$ cat src/rtl/tipc_pkg.sv
// Shared definitions for the T-IPC compressor: trit codes, FSM states and the
// running mod-3 helper used to form the guardian trit.
package tipc_pkg;

    localparam logic [1:0] TRIT_Z   = 2'b00;
    localparam logic [1:0] TRIT_P   = 2'b01;
    localparam logic [1:0] TRIT_N   = 2'b10;
    localparam logic [1:0] TRIT_BAD = 2'b11;

    typedef enum logic [1:0] {
        StIdle = 2'd0,
        StPack = 2'd1,
        StEmit = 2'd2
    } tipc_state_e;

    // Accumulates one trit code into a mod-3 sum; invalid codes contribute 0.
    function automatic logic [1:0] tipc_guardian_mod3(input logic [1:0] acc,
                                                      input logic [1:0] code);
        logic [2:0] sum;
        sum = {1'b0, acc} + ((code == TRIT_BAD) ? 3'd0 : {1'b0, code});
        if (sum >= 3'd3) begin
            sum = sum - 3'd3;
        end
        return sum[1:0];
    endfunction

endpackage

$ cat src/rtl/tipc_huff_pack.sv
// Combinational Huffman packer: trit 0 first, guardian trit last, LSB = earliest bit.
// Also flags any radix-invalid trit code.
module tipc_huff_pack
    import tipc_pkg::*;
#(
    parameter int unsigned NTRITS   = 9,
    parameter int unsigned GUARD_EN = 1,
    localparam int unsigned LMAX    = 2 * (NTRITS + GUARD_EN),
    localparam int unsigned LW      = $clog2(LMAX + 1)
) (
    input  logic [2*NTRITS-1:0] trits_i,
    output logic [LMAX-1:0]     stream_o,
    output logic [LW-1:0]       len_o,
    output logic                bad_o
);

    // Returns {two_bit_code, bit1, bit0}; a one-bit code is the single 0.
    function automatic logic [2:0] huff_code(input logic [1:0] code);
        unique case (code)
            TRIT_P:  return 3'b101;
            TRIT_N:  return 3'b111;
            default: return 3'b000;
        endcase
    endfunction

    logic [1:0]      guard;
    logic [1:0]      code;
    logic [2:0]      hc;
    logic [LW-1:0]   pos;
    logic [LMAX-1:0] cw;

    always_comb begin
        stream_o = '0;
        bad_o    = 1'b0;
        guard    = TRIT_Z;
        pos      = '0;
        code     = TRIT_Z;
        hc       = 3'b000;
        cw       = '0;
        for (int i = 0; i < int'(NTRITS); i++) begin
            code  = trits_i[2*i +: 2];
            guard = tipc_guardian_mod3(guard, code);
            if (code == TRIT_BAD) begin
                bad_o = 1'b1;
            end
            hc       = huff_code(code);
            cw       = LMAX'(hc[1:0]);
            stream_o = stream_o | (cw << pos);
            pos      = pos + (hc[2] ? LW'(2) : LW'(1));
        end
        if (GUARD_EN != 0) begin
            hc       = huff_code(guard);
            cw       = LMAX'(hc[1:0]);
            stream_o = stream_o | (cw << pos);
            pos      = pos + (hc[2] ? LW'(2) : LW'(1));
        end
        len_o = pos;
    end

endmodule

$ cat src/rtl/tipc_stream_compressor.sv
// T-IPC stream compressor: captures one message, Huffman-packs it and streams
// the bitstream as OUT_W-bit words on a valid/ready link.
module tipc_stream_compressor
    import tipc_pkg::*;
#(
    parameter int unsigned NTRITS   = 9,
    parameter int unsigned OUT_W    = 8,
    parameter int unsigned GUARD_EN = 1,
    localparam int unsigned NBW     = $clog2(OUT_W + 1)
) (
    input  logic                clk,
    input  logic                rst_n,
    input  logic                s_valid,
    output logic                s_ready,
    input  logic [2*NTRITS-1:0] s_trits,
    output logic                m_valid,
    input  logic                m_ready,
    output logic [OUT_W-1:0]    m_data,
    output logic [NBW-1:0]      m_nbits,
    output logic                m_last,
    output logic                err_radix,
    output logic [15:0]         msg_count,
    output logic [15:0]         drop_count
);

    localparam int unsigned LMAX  = 2 * (NTRITS + GUARD_EN);
    localparam int unsigned LW    = $clog2(LMAX + 1);
    localparam int unsigned NWMAX = (LMAX + OUT_W - 1) / OUT_W;
    localparam int unsigned SW    = NWMAX * OUT_W;
    localparam int unsigned KW    = $clog2(NWMAX + 1);

    tipc_state_e         state_q, state_d;
    logic [2*NTRITS-1:0] trits_q, trits_d;
    logic [SW-1:0]       stream_q, stream_d;
    logic [LW-1:0]       rem_q, rem_d;
    logic [KW-1:0]       k_q, k_d;
    logic [15:0]         msg_q, msg_d;
    logic [15:0]         drop_q, drop_d;

    logic [LMAX-1:0]     pk_stream;
    logic [LW-1:0]       pk_len;
    logic                pk_bad;
    logic [SW-1:0]       shifted;
    logic                is_last;
    int unsigned         rem_int;

    tipc_huff_pack #(
        .NTRITS   (NTRITS),
        .GUARD_EN (GUARD_EN)
    ) u_pack (
        .trits_i  (trits_q),
        .stream_o (pk_stream),
        .len_o    (pk_len),
        .bad_o    (pk_bad)
    );

    // rem_q holds the bits still to send, so the current word is the last one
    // once at most OUT_W remain.
    always_comb begin
        rem_int = 32'(rem_q);
        is_last = (rem_int <= OUT_W);
        shifted = stream_q >> (32'(k_q) * OUT_W);

        s_ready   = (state_q == StIdle);
        m_valid   = (state_q == StEmit);
        err_radix = (state_q == StPack) && pk_bad;
        m_data    = '0;
        m_nbits   = '0;
        m_last    = 1'b0;
        if (state_q == StEmit) begin
            m_data  = shifted[OUT_W-1:0];
            m_nbits = is_last ? NBW'(rem_int) : NBW'(OUT_W);
            m_last  = is_last;
        end
    end

    always_comb begin
        state_d  = state_q;
        trits_d  = trits_q;
        stream_d = stream_q;
        rem_d    = rem_q;
        k_d      = k_q;
        msg_d    = msg_q;
        drop_d   = drop_q;
        unique case (state_q)
            StIdle: begin
                if (s_valid) begin
                    trits_d = s_trits;
                    state_d = StPack;
                end
            end
            StPack: begin
                if (pk_bad) begin
                    drop_d  = (drop_q == 16'hFFFF) ? drop_q : drop_q + 16'd1;
                    state_d = StIdle;
                end else begin
                    stream_d = SW'(pk_stream);
                    rem_d    = pk_len;
                    k_d      = '0;
                    state_d  = StEmit;
                end
            end
            StEmit: begin
                if (m_ready) begin
                    if (is_last) begin
                        msg_d   = (msg_q == 16'hFFFF) ? msg_q : msg_q + 16'd1;
                        state_d = StIdle;
                    end else begin
                        k_d   = k_q + KW'(1);
                        rem_d = rem_q - LW'(OUT_W);
                    end
                end
            end
            default: state_d = StIdle;
        endcase
    end

    always_ff @(posedge clk) begin
        if (!rst_n) begin
            state_q  <= StIdle;
            trits_q  <= '0;
            stream_q <= '0;
            rem_q    <= '0;
            k_q      <= '0;
            msg_q    <= '0;
            drop_q   <= '0;
        end else begin
            state_q  <= state_d;
            trits_q  <= trits_d;
            stream_q <= stream_d;
            rem_q    <= rem_d;
            k_q      <= k_d;
            msg_q    <= msg_d;
            drop_q   <= drop_d;
        end
    end

    assign msg_count  = msg_q;
    assign drop_count = drop_q;

endmodule

$ cat config.mk
export PLATFORM = asap7
export DESIGN_NAME = tipc_stream_compressor
export DESIGN_NICKNAME = d
export VERILOG_FILES = /design/src/rtl/tipc_pkg.sv /design/src/rtl/tipc_huff_pack.sv /design/src/rtl/tipc_stream_compressor.sv
export SDC_FILE = /design/constraint.sdc
export NUM_CORES = 1
export LEC_CHECK = 0
export BUFFER_PORTS_ARGS = -buffer_cell BUFx2_ASAP7_75t_R
export CAP_MARGIN = 25
export CORE_ASPECT_RATIO = 1.2
export CORE_MARGIN = 2
export CORE_UTILIZATION = 50
export CORNER = BC
export CTS_BUF_LIST = BUFx4_ASAP7_75t_R
export CTS_CLUSTER_DIAMETER = 20
export DETAILED_ROUTE_END_ITERATION = 12
export PLACE_DENSITY = 0.71
export SLEW_MARGIN = 10
export SYNTH_ARGS = -nofsm -noshare
export SYNTH_HDL_FRONTEND = slang
export SYNTH_SLANG_ARGS = --single-unit
export TNS_END_PERCENT = 10
$ cat constraint.sdc
# times in ps, capacitances in fF
create_clock -name clk -period 585 [get_ports clk]
set_input_delay 29.25 -clock clk [delete_from_list [all_inputs] [get_ports clk]]
set_output_delay 29.25 -clock clk [all_outputs]
set_load 0.5 [all_outputs]
# Word level (Yosys, flattened, before mapping)
# Cells that the tools add are included.
# op_classes
add_sub_neg	30
mul	0
div	0
n_lt_le_gt_ge	10
n_eq_ne	38
n_shift	10
mux	64
n_bitwise	12
n_reduce_logical	9
# op_table
op	n
$shl A2 B5 Y20	9
$or A20 B20 Y20	8
$mux W2	35
$pmux W3 S2	10
$add A5 B5 Y5	9
$eq A2 B2 Y1 const B	20
$add A16 B1 Y16 const B	2
$eq A16 B16 Y1 const B	2
$ge A3 B2 Y1 const B	9
$add A2 B2 Y3	8
$eq A2 B1 Y1 const B	11
$or A2 B20 Y20	1
$shr A20 B5 Y8	1
$sub A2 B2 Y2 const B	9
$mux W5	3
$mux W1	10
$pmux W5 S2	1
$mux W4	2
$mux W8	1
$reduce_and A4 Y1	2
$ne A2 B2 Y1 const B	3
$pmux W2 S3	1
$reduce_and A3 Y1	2
$le A5 B4 Y1 const B	1
other kinds (9)	13
# totals
ff_bits	79
latchBits	0
ramBits	0
romBits	0
in_bits	22
out_inout_bits	48
word_cells	180
memories	0

# Depth between registers and ports, before layout
# Gate-level depths: netlist (run 1).
# logic_depth
word_depth	34
mapped_depth	19
ltp_nobuf	16

# Modules after synthesis
# Synthesis (run 1) repeated with hierarchy kept, for this count alone.
# hier_totals
hier_cells	863
hier_area_um2	98.677
# by_module_without_submodules
module	instances	cells_per_inst	area_per_inst_um2	seq_area_each_um2
tipc_stream_compressor	1	432	55.069	23.036
tipc_huff_pack	1	431	43.609	0.000

# Worst setup path after synthesis (run 1)
# Ideal clock, no wire load.
# synth_timing
path_type	register to register
from	reg trits_q[3]
to	reg stream_q[10]
setup_time_ps	15.1
arrival_ps	459.5
required_time_ps	569.9
path_slack_ps	110.4
stages_incl_launch_ff	17
path_buffers	0
period_less_slack_ps	474.6
cell_sequence	DFFHQNx1 > XOR2x2 > FAx1 > NAND2x1 > AND2x2 > XNOR2x2 > XNOR2x2 > AND2x2 > INVx1 > OR3x1 > OA211x2 > XNOR2x2 > XOR2x2 > XNOR2x2 > AOI221x1 > AND4x1 > AO21x1
# synth_via
elab_chain_cells	30
elab_cells_between_ends	77
classes_between	24 x add/sub; 8 x order compare; 5 x eq/ne; 9 x shift; 20 x mux; 10 x bitwise; 1 x reduce/logical
# synth_lines
element	line	text
start: declaration	tipc_stream_compressor.sv:33	logic [2*NTRITS-1:0] trits_q, trits_d;
start signal: assignment	tipc_stream_compressor.sv:129	trits_q <= trits_d;
$eq A2 B2 Y1	tipc_pkg.sv:20, tipc_huff_pack.sv:43	
$mux W2	tipc_pkg.sv:20	sum = {1'b0, acc} + ((code == TRIT_BAD) ? 3'd0 : {1'b0, code});
$add A2 B2 Y3	tipc_pkg.sv:20	
$ge A3 B2 Y1 / $sub A2 B2 Y2 (equally long branches)	tipc_pkg.sv:21, tipc_pkg.sv:22	
$mux W2	tipc_pkg.sv:21	if (sum >= 3'd3) begin
$add A2 B2 Y3	tipc_pkg.sv:20	
$ge A3 B2 Y1 / $sub A2 B2 Y2 (equally long branches)	tipc_pkg.sv:21, tipc_pkg.sv:22	
$mux W2	tipc_pkg.sv:21	
[14 not listed]	-	
$mux W2	tipc_pkg.sv:21	
$add A2 B2 Y3	tipc_pkg.sv:20	
$ge A3 B2 Y1 / $sub A2 B2 Y2 (equally long branches)	tipc_pkg.sv:21, tipc_pkg.sv:22	
$mux W2	tipc_pkg.sv:21	
$eq A2 B2 Y1 / $eq A2 B1 Y1 (equally long branches)	tipc_huff_pack.sv:19	unique case (code)
$pmux W3 S2	tipc_huff_pack.sv:19	
$shl A2 B5 Y20	tipc_huff_pack.sv:54	stream_o = stream_o | (cw << pos);
$or A20 B20 Y20	tipc_huff_pack.sv:54	
end signal: assignment	tipc_stream_compressor.sv:130	stream_q <= stream_d;
end: declaration	tipc_stream_compressor.sv:34	logic [SW-1:0] stream_q, stream_d;
# Several ways; a longest one is shown, not always the timed one.
# A chain may end at the register's enable or synchronous reset.

# Final worst setup path (run 1)
# layout_timing
from	reg trits_q[0]
to	reg rem_q[2]
# layout_via
elab_chain_cells	34
elab_cells_between_ends	67
classes_between	26 x add/sub; 9 x order compare; 6 x eq/ne; 25 x mux; 1 x reduce/logical
# layout_lines
element	line	text
$eq A2 B2 Y1	tipc_pkg.sv:20, tipc_huff_pack.sv:43	
$mux W2	tipc_pkg.sv:20	
$ge A3 B2 Y1 / $sub A2 B2 Y2 (equally long branches)	tipc_pkg.sv:21, tipc_pkg.sv:22	
$mux W2	tipc_pkg.sv:21	
$add A2 B2 Y3	tipc_pkg.sv:20	
$ge A3 B2 Y1 / $sub A2 B2 Y2 (equally long branches)	tipc_pkg.sv:21, tipc_pkg.sv:22	
$mux W2	tipc_pkg.sv:21	
$add A2 B2 Y3	tipc_pkg.sv:20	
[18 not listed]	-	
$ge A3 B2 Y1 / $sub A2 B2 Y2 (equally long branches)	tipc_pkg.sv:21, tipc_pkg.sv:22	
$mux W2	tipc_pkg.sv:21	
$eq A2 B2 Y1 / $eq A2 B1 Y1 (equally long branches)	tipc_huff_pack.sv:19	
$pmux W3 S2	tipc_huff_pack.sv:19	
$mux W2	tipc_huff_pack.sv:55	pos = pos + (hc[2] ? LW'(2) : LW'(1));
$add A5 B5 Y5	tipc_huff_pack.sv:55	
$mux W5	tipc_stream_compressor.sv:93	if (pk_bad) begin
$pmux W5 S2	tipc_stream_compressor.sv:85	unique case (state_q)
end signal: assignment	tipc_stream_compressor.sv:131	rem_q <= rem_d;
end: declaration	tipc_stream_compressor.sv:35	logic [LW-1:0] rem_q, rem_d;
# Several ways; a longest one is shown, not always the timed one. The select of a mux whose other input is x is not followed.

==> results of run 1 <==
## per-stage QoR
| stage | setup WS [ps] | hold slack (ps) | power (W) | util (%) | cells |
|---|---|---|---|---|---|
| floorplan | 110 | 39.2 | 0.00103 | - | 849 |
| global placement | 82.9 | 41.4 | 0.00108 | 54.6 | 994 |
| detailed placement | 76.2 | 42.3 | 0.00108 | 54.6 | 994 |
| CTS | 77.3 | 6.79 | 0.00122 | 56.5 | 1029 |
| global route | 58.6 | 6.42 | 0.00127 | 56.5 | 1029 |
| finish | 74.1 | 9.00 | 0.00122 | 56.5 | 1029 |
## per-layer routing
| metal | routed length (µm) | up-vias | track usage, % |
|---|---|---|---|
| M1 | - | 3142 | - |
| M2 | 839 | 4152 | 17.6 |
| M3 | 1050 | 360 | 16.2 |
| M4 | 140 | 38 | 1.38 |
| M5 | 27 | 0 | 1.52 |
| M6 | 0 | 0 | 0 |
| M7 | 0 | - | 0 |
## state kept, by name (all words and copies together) (netlist names)
register,flops
drop_count,16
state_q,2
rem_q,5
msg_count,16
k_q,2
stream_q,20
trits_q,18
## critical path, cell delays in order, from the launching register on
cell,delay (ps)
DFFHQNx1,68
INVx1,36
OR2x2,23
AO22x1,20
OA21x2,26
AND3x2,24
AO21x1,15
OAI21x1,25
NAND2x1,37
AOI221x1,33
NOR2x1,33
AOI211x1,18
AND2x2,19
OR5x1,33
OA211x2,35
OR5x1,37
NAND3x1,11
## repair_timing
item,CTS,global route
gates resized for setup,0,0
hold endpoints to repair,19,0
hold buffers,19,0
## path summary, 6_finish.rpt
check / slack, ps / to / from
setup / recovery: 74 / rem_q[2]$_SDFFE_PN0P_ / trits_q[0]$_SDFFE_PN0P_
hold / removal: 9 / trits_q[11]$_SDFFE_PN0P_ / s_trits[11]
setup reg to reg: 74 / rem_q[2]$_SDFFE_PN0P_ / trits_q[0]$_SDFFE_PN0P_
hold reg to reg: 42 / drop_count[15]$_SDFFE_PN0P_ / drop_count[15]$_SDFFE_PN0P_
## power groups by stage
stage               Clock (W)  Combinational [W]  Sequential [W]
global route         0.000148           0.000868        0.000250
finish               0.000139           0.000834        0.000248
global placement            0           0.000824        0.000256
CTS                  0.000142           0.000831        0.000248
floorplan                   0           0.000778        0.000249
detailed placement          0           0.000826        0.000257
## final cells by class
type	instances	area, µm²
inverter	103	4.55
fill	1065	81.6
clock buffer	9	0.919
clock inverter	7	1.20
timing repair buffer	92	6.77
tap	110	3.21
sequential	79	23.0
multi-input combinational	629	66.4
## layout by cell type, fill, tap and decap left out, drive strengths merged, types with 2 or more instances in the layout
cell type,count
AND2,60
AO22,5
OR5,4
OA33,2
AO221,18
OR2,27
AO21,76
AOI211,6
OAI21,20
OR4,16
OA21,28
DFFHQN,79
OR3,42
OA31,5
AOI221,3
NAND2,63
XNOR2,28
AO32,13
OA211,55
NOR2,39
AOI21,8
XOR2,10
AND3,63
AO33,2
AO31,2
MAJ,4
AOI22,5
BUF,101
NAND3,4
CKINVDC,2
AND4,15
INV,108
## cells by family after synthesis
group / Yosys count / share of synthesized area [%]
xor+xnor: 38 / 6.29
simple gates: 334 / 31.2
compound gates: 252 / 30.0
fa+ha+maj: 5 / 0.750
flops: 79 / 23.7
buf+inv: 141 / 8.00
==> results.toml, run 1 <==
[run_status]
status = "finished, final reports clean"

[layout]
final_nets = 937
area_growth_pct = 9.12
drive_above_1_share_pct = 37.1
antennaDiodeCount = 0
final_area_um2 = 106

[yosys]
yosysWarnings = 1
yosys.area.top_type = "DFFHQNx1"
synthArstFlopShare_pct = 0
synth.most_common_cell = "INVx1"
yosys.area.top_type_share_pct = 23.7
seq_area_frac_synth_pct = 23.7
synthesis.instances = 849
synthTopCellsByArea = "DFFHQNx1 24%, AO21x1 6.8%, OA211x2 6.6%, AND3x1 5.6%, AND2x2 5.4%"
yosys-top-cells-count = "100 x INVx1, 79 x DFFHQNx1, 76 x AO21x1"
synthFlopType = "DFFHQNx1"
synth_seq_cells = 79
ys_types = 44
syn_area_um2 = 97.2
avgSynthCellArea_um2 = 0.114
synth_fp_nets = 872

[cts]
cts_tree = "done"
htree_levels = 3
clock-sinks = 79
cts_buffers = 9
path_clk_slew_ps = 23
clk_latency_ps = 50
post-cts-setup-buffer-count = 0
cts_buffer_depth = 2
root_buffer = "BUFx4"

[grt]
grt_pass1_wl_um = 3340
grt_overflow = 0
grt.total_usage_pct = 7.63
grt_start_max_net_pins = 76
grt_pass1_vias = 6938

[pwr]
pwr-share-comb_pct = 68.3
vdd_drop_max_uv = 4120
pwr-share-clk_pct = 11.4
intPower_w = 0.000674
seqPwrFrac_pct = 20.3
swShare_pct = 44.8
switchingPower_w = 0.000547
power_density_nw_per_um2 = 11500
p_leak_nw = 69.6

[setup_path]
rr_worst_depth = 16
crit_path_end_kind = "flop"
cp.arrival_ps = 550
crit_fanout = 12
crit_type = "reg2reg"
cp-start-kind = "flop"
cp.required_ps = 624

[die]
die_w_um = 16.7
core_um2 = 188
dieArea_um2 = 322
fp.dieH_um = 19.3
rows = 55
io_pins = 70
start_util_pct = 51.8

[routing]
wire_per_inst_um = 2.00
dr.first_iter.drc_count = 272
wl_um = 2060
firstDrtPassIters = 4
routed_via_density = 7.48
vias = 7692
remaining_drc_errors = 0
antenna_left = 0

[sta]
skew_ps = 3.19
tightest_slew_ps = 203
finalSetupViolCount = 0
report.final.slew_viol_count = 0
finalCritPeriodShare_pct = 87.3
maxSlewHeadroom_pct = 36.6
fin_tns_setup_ps = 0
fin_crit_ps = 511
rsz0062_at_grt = "no"
max_freq_mhz = 1960
finalHoldViolCount = 0

[min_path]
hold_path.class = "in2reg"
hold-path-cell-count = 3

[placement]
place_area_um2 = 103
place.gp.congestion = 0.578
port_buffers = 69
hpwlAfterDp_um = 1580

[run]
maxCapViolations = 0
Power figures use the tool's default switching activity.
==> run 2: changes to the inputs <==
- BUFFER_PORTS_ARGS: -buffer_cell BUFx2_ASAP7_75t_R -> unset
- DONT_BUFFER_PORTS: unset -> 1
- PLACE_DENSITY: 0.71 -> 0.68
==> run 2 against run 1 <==
  * Sequential power hardly changed
  * Sequential share of layout area is 0.71 points higher
  * Non-clock buffer count is 46 lower
  * Critical path depth stayed put
  * Via count is 0.49% higher
  * Die area stayed put
  * Worst hold slack worse by 5.5 ps
  * Global-route usage is 0.18 points higher
  * Clock skew is 0.78 ps higher
  * Flip-flop and latch count stayed put
  * Largest cell class unchanged
  * Power is 0.22% higher
  * Clock power hardly changed
==> results.toml, run 2 (same netlist as run 1, synthesis figures left out) <==
[run_status]
status = "finished, final reports clean"

[sta]
skew_ps = 3.97
rsz0062_at_grt = "no"
finalHoldViolCount = 0
report.final.slew_viol_count = 0
max_freq_mhz = 1910
whs_ps = 3.50
finalCritPeriodShare_pct = 89.7
fin_tns_setup_ps = 0
tightest_slew_ps = 169
fin_crit_ps = 525
maxSlewHeadroom_pct = 47.2
finalSetupViolCount = 0

[cts]
post-cts-setup-buffer-count = 0
root_buffer = "BUFx4"
post_cts_resized = 0
path_clk_slew_ps = 22
cts_tree = "done"
cts_buffers = 9
postCtsHoldBufs = 43
clock-sinks = 79
htree_levels = 3
cts_buffer_depth = 2
clk_latency_ps = 50

[setup_path]
crit_type = "reg2reg"
worstPathCellList = "INVx2 -> OA211x2 -> OR3x1 -> OA21x2 -> NAND2x2 -> AO21x1 -> OAI21x1 -> NAND2x1 -> AOI221x1 -> NOR2x1 -> AOI211x1 -> AND2x2 -> OR5x1 -> OA211x2 -> OR5x1 -> NAND3x1"
ff2ff_setup_slack_ps = 60
cp-start-kind = "flop"
crit_fanout = 12
r2r-end = "rem_q[2]$_SDFFE_PN0P_"
crit_path_end_kind = "flop"
rr_worst_depth = 16
cp.arrival_ps = 563
timing.rr.start = "trits_q[1]$_SDFFE_PN0P_"
crit_path_top_delay_cell = "DFFHQNx1"
cp.required_ps = 624
max_stage_delay_ps = 71

[layout]
regMostFlops = "stream_q"
drive_above_1_share_pct = 33.8
nFillCells = 1001
antennaDiodeCount = 0
final_common_cell = "INVx1"
final_cell_mix = "100 x INVx1, 79 x DFFHQNx1, 76 x AO21x1, 62 x AND3x1"
largest_reg_flops = 20
largestRegisters = "stream_q (20), trits_q (18)"
area_growth_pct = 5.66
final_nets = 891

[pwr]
pwr-share-clk_pct = 11.4
intPower_w = 0.000674
pwr-share-comb_pct = 68.2
power_density_nw_per_um2 = 11900
seqPwrFrac_pct = 20.4
vdd_drop_max_uv = 4830
switchingPower_w = 0.000550
swShare_pct = 44.9
p_leak_nw = 66.4

[routing]
remaining_drc_errors = 0
wire_per_inst_um = 2.16
wl_um = 2120
antenna_left = 0
dr.first_iter.drc_count = 260
vias = 7730
routed_via_density = 7.86
firstDrtPassIters = 4

[grt]
grt_pass1_wl_um = 3390
grt_start_max_net_pins = 48
grt_overflow = 0
grt_pass1_vias = 6970
grt.total_usage_pct = 7.81

[die]
start_util_pct = 51.8
core_um2 = 188
dieArea_um2 = 322
die_w_um = 16.7
io_pins = 70
fp.dieH_um = 19.3
rows = 55

[min_path]
min_from = "s_valid"
hold_end = "state_q[0]$_SDFFE_PN0P_"
hold_path.class = "in2reg"
hold-path-cell-count = 3

[placement]
place.gp.congestion = 0.581
port_buffers = 0
hpwlAfterDp_um = 1620

[run]
maxCapViolations = 0
[run 2: cell count changes in the layout (fill, tap and decap cells not counted), sizes merged]
cell  before  now
BUF      101   55
[run 2: final cells by class]
cell class,count,area [µm²],area share (%)
clock inverters,7,1.20,1.16
well taps,110,3.21,3.12
flip-flops and latches,79,23.0,22.4
clock buffers,9,0.919,0.895
repair buffers,46,3.40,3.31
multi-input cells,629,66.4,64.6
inverters,103,4.55,4.43
[run 2: through the flow]
step | std cells | worst slack, ps | cell area (µm²) | total power (W) | utilization, %
5_1_grt | 983 | 44.4 | 103 | 0.00127 | 54.7
2_1_floorplan | 849 | 110 | 97.2 | 0.00103 | -
6_report | 983 | 60.4 | 103 | 0.00122 | 54.7
3_5_place_dp | 924 | 66.3 | 97.4 | 0.00108 | 51.9
3_3_place_gp | 924 | 75.3 | 97.4 | 0.00107 | 51.9
4_1_cts | 983 | 67.5 | 103 | 0.00122 | 54.7
[run 2: worst max-delay path by stage]
stage,from,end,slack (ps),cells past startpoint
2_1_floorplan,trits_q[3]$_SDFFE_PN0P_,stream_q[10]$_SDFFE_PN0P_,110,16
3_3_place_gp,trits_q[1]$_SDFFE_PN0P_,stream_q[10]$_SDFFE_PN0P_,75,16
4_1_cts,trits_q[1]$_SDFFE_PN0P_,stream_q[10]$_SDFFE_PN0P_,67,16
5_1_grt,trits_q[1]$_SDFFE_PN0P_,rem_q[2]$_SDFFE_PN0P_,44,16
3_5_place_dp,trits_q[1]$_SDFFE_PN0P_,stream_q[10]$_SDFFE_PN0P_,66,16
6_report,trits_q[1]$_SDFFE_PN0P_,rem_q[2]$_SDFFE_PN0P_,60,16
[run 2: worst max-delay path: cells and delay by family (launching register included)]
family / cells / cell delay (ps)
compound gates: 7 / 194
buf+inv: 1 / 28
flops: 1 / 71
simple gates: 8 / 212
[run 2: routing by layer]
layer	global-route usage, %	vias up	wire, µm
M3	17.1	395	1100
M7	0	-	0
M5	1.51	0	37
M6	0	0	0
M4	1.68	49	170
M2	17.2	4236	807
M1	-	3050	-
[run 2: power by group through the flow]
stage | Clock [W] | Sequential [W] | Combinational [W]
floorplan | 0 | 0.000249 | 0.000778
global placement | 0 | 0.000258 | 0.000810
detailed placement | 0 | 0.000258 | 0.000818
CTS | 0.000141 | 0.000250 | 0.000831
global route | 0.000147 | 0.000251 | 0.000868
finish | 0.000139 | 0.000250 | 0.000834
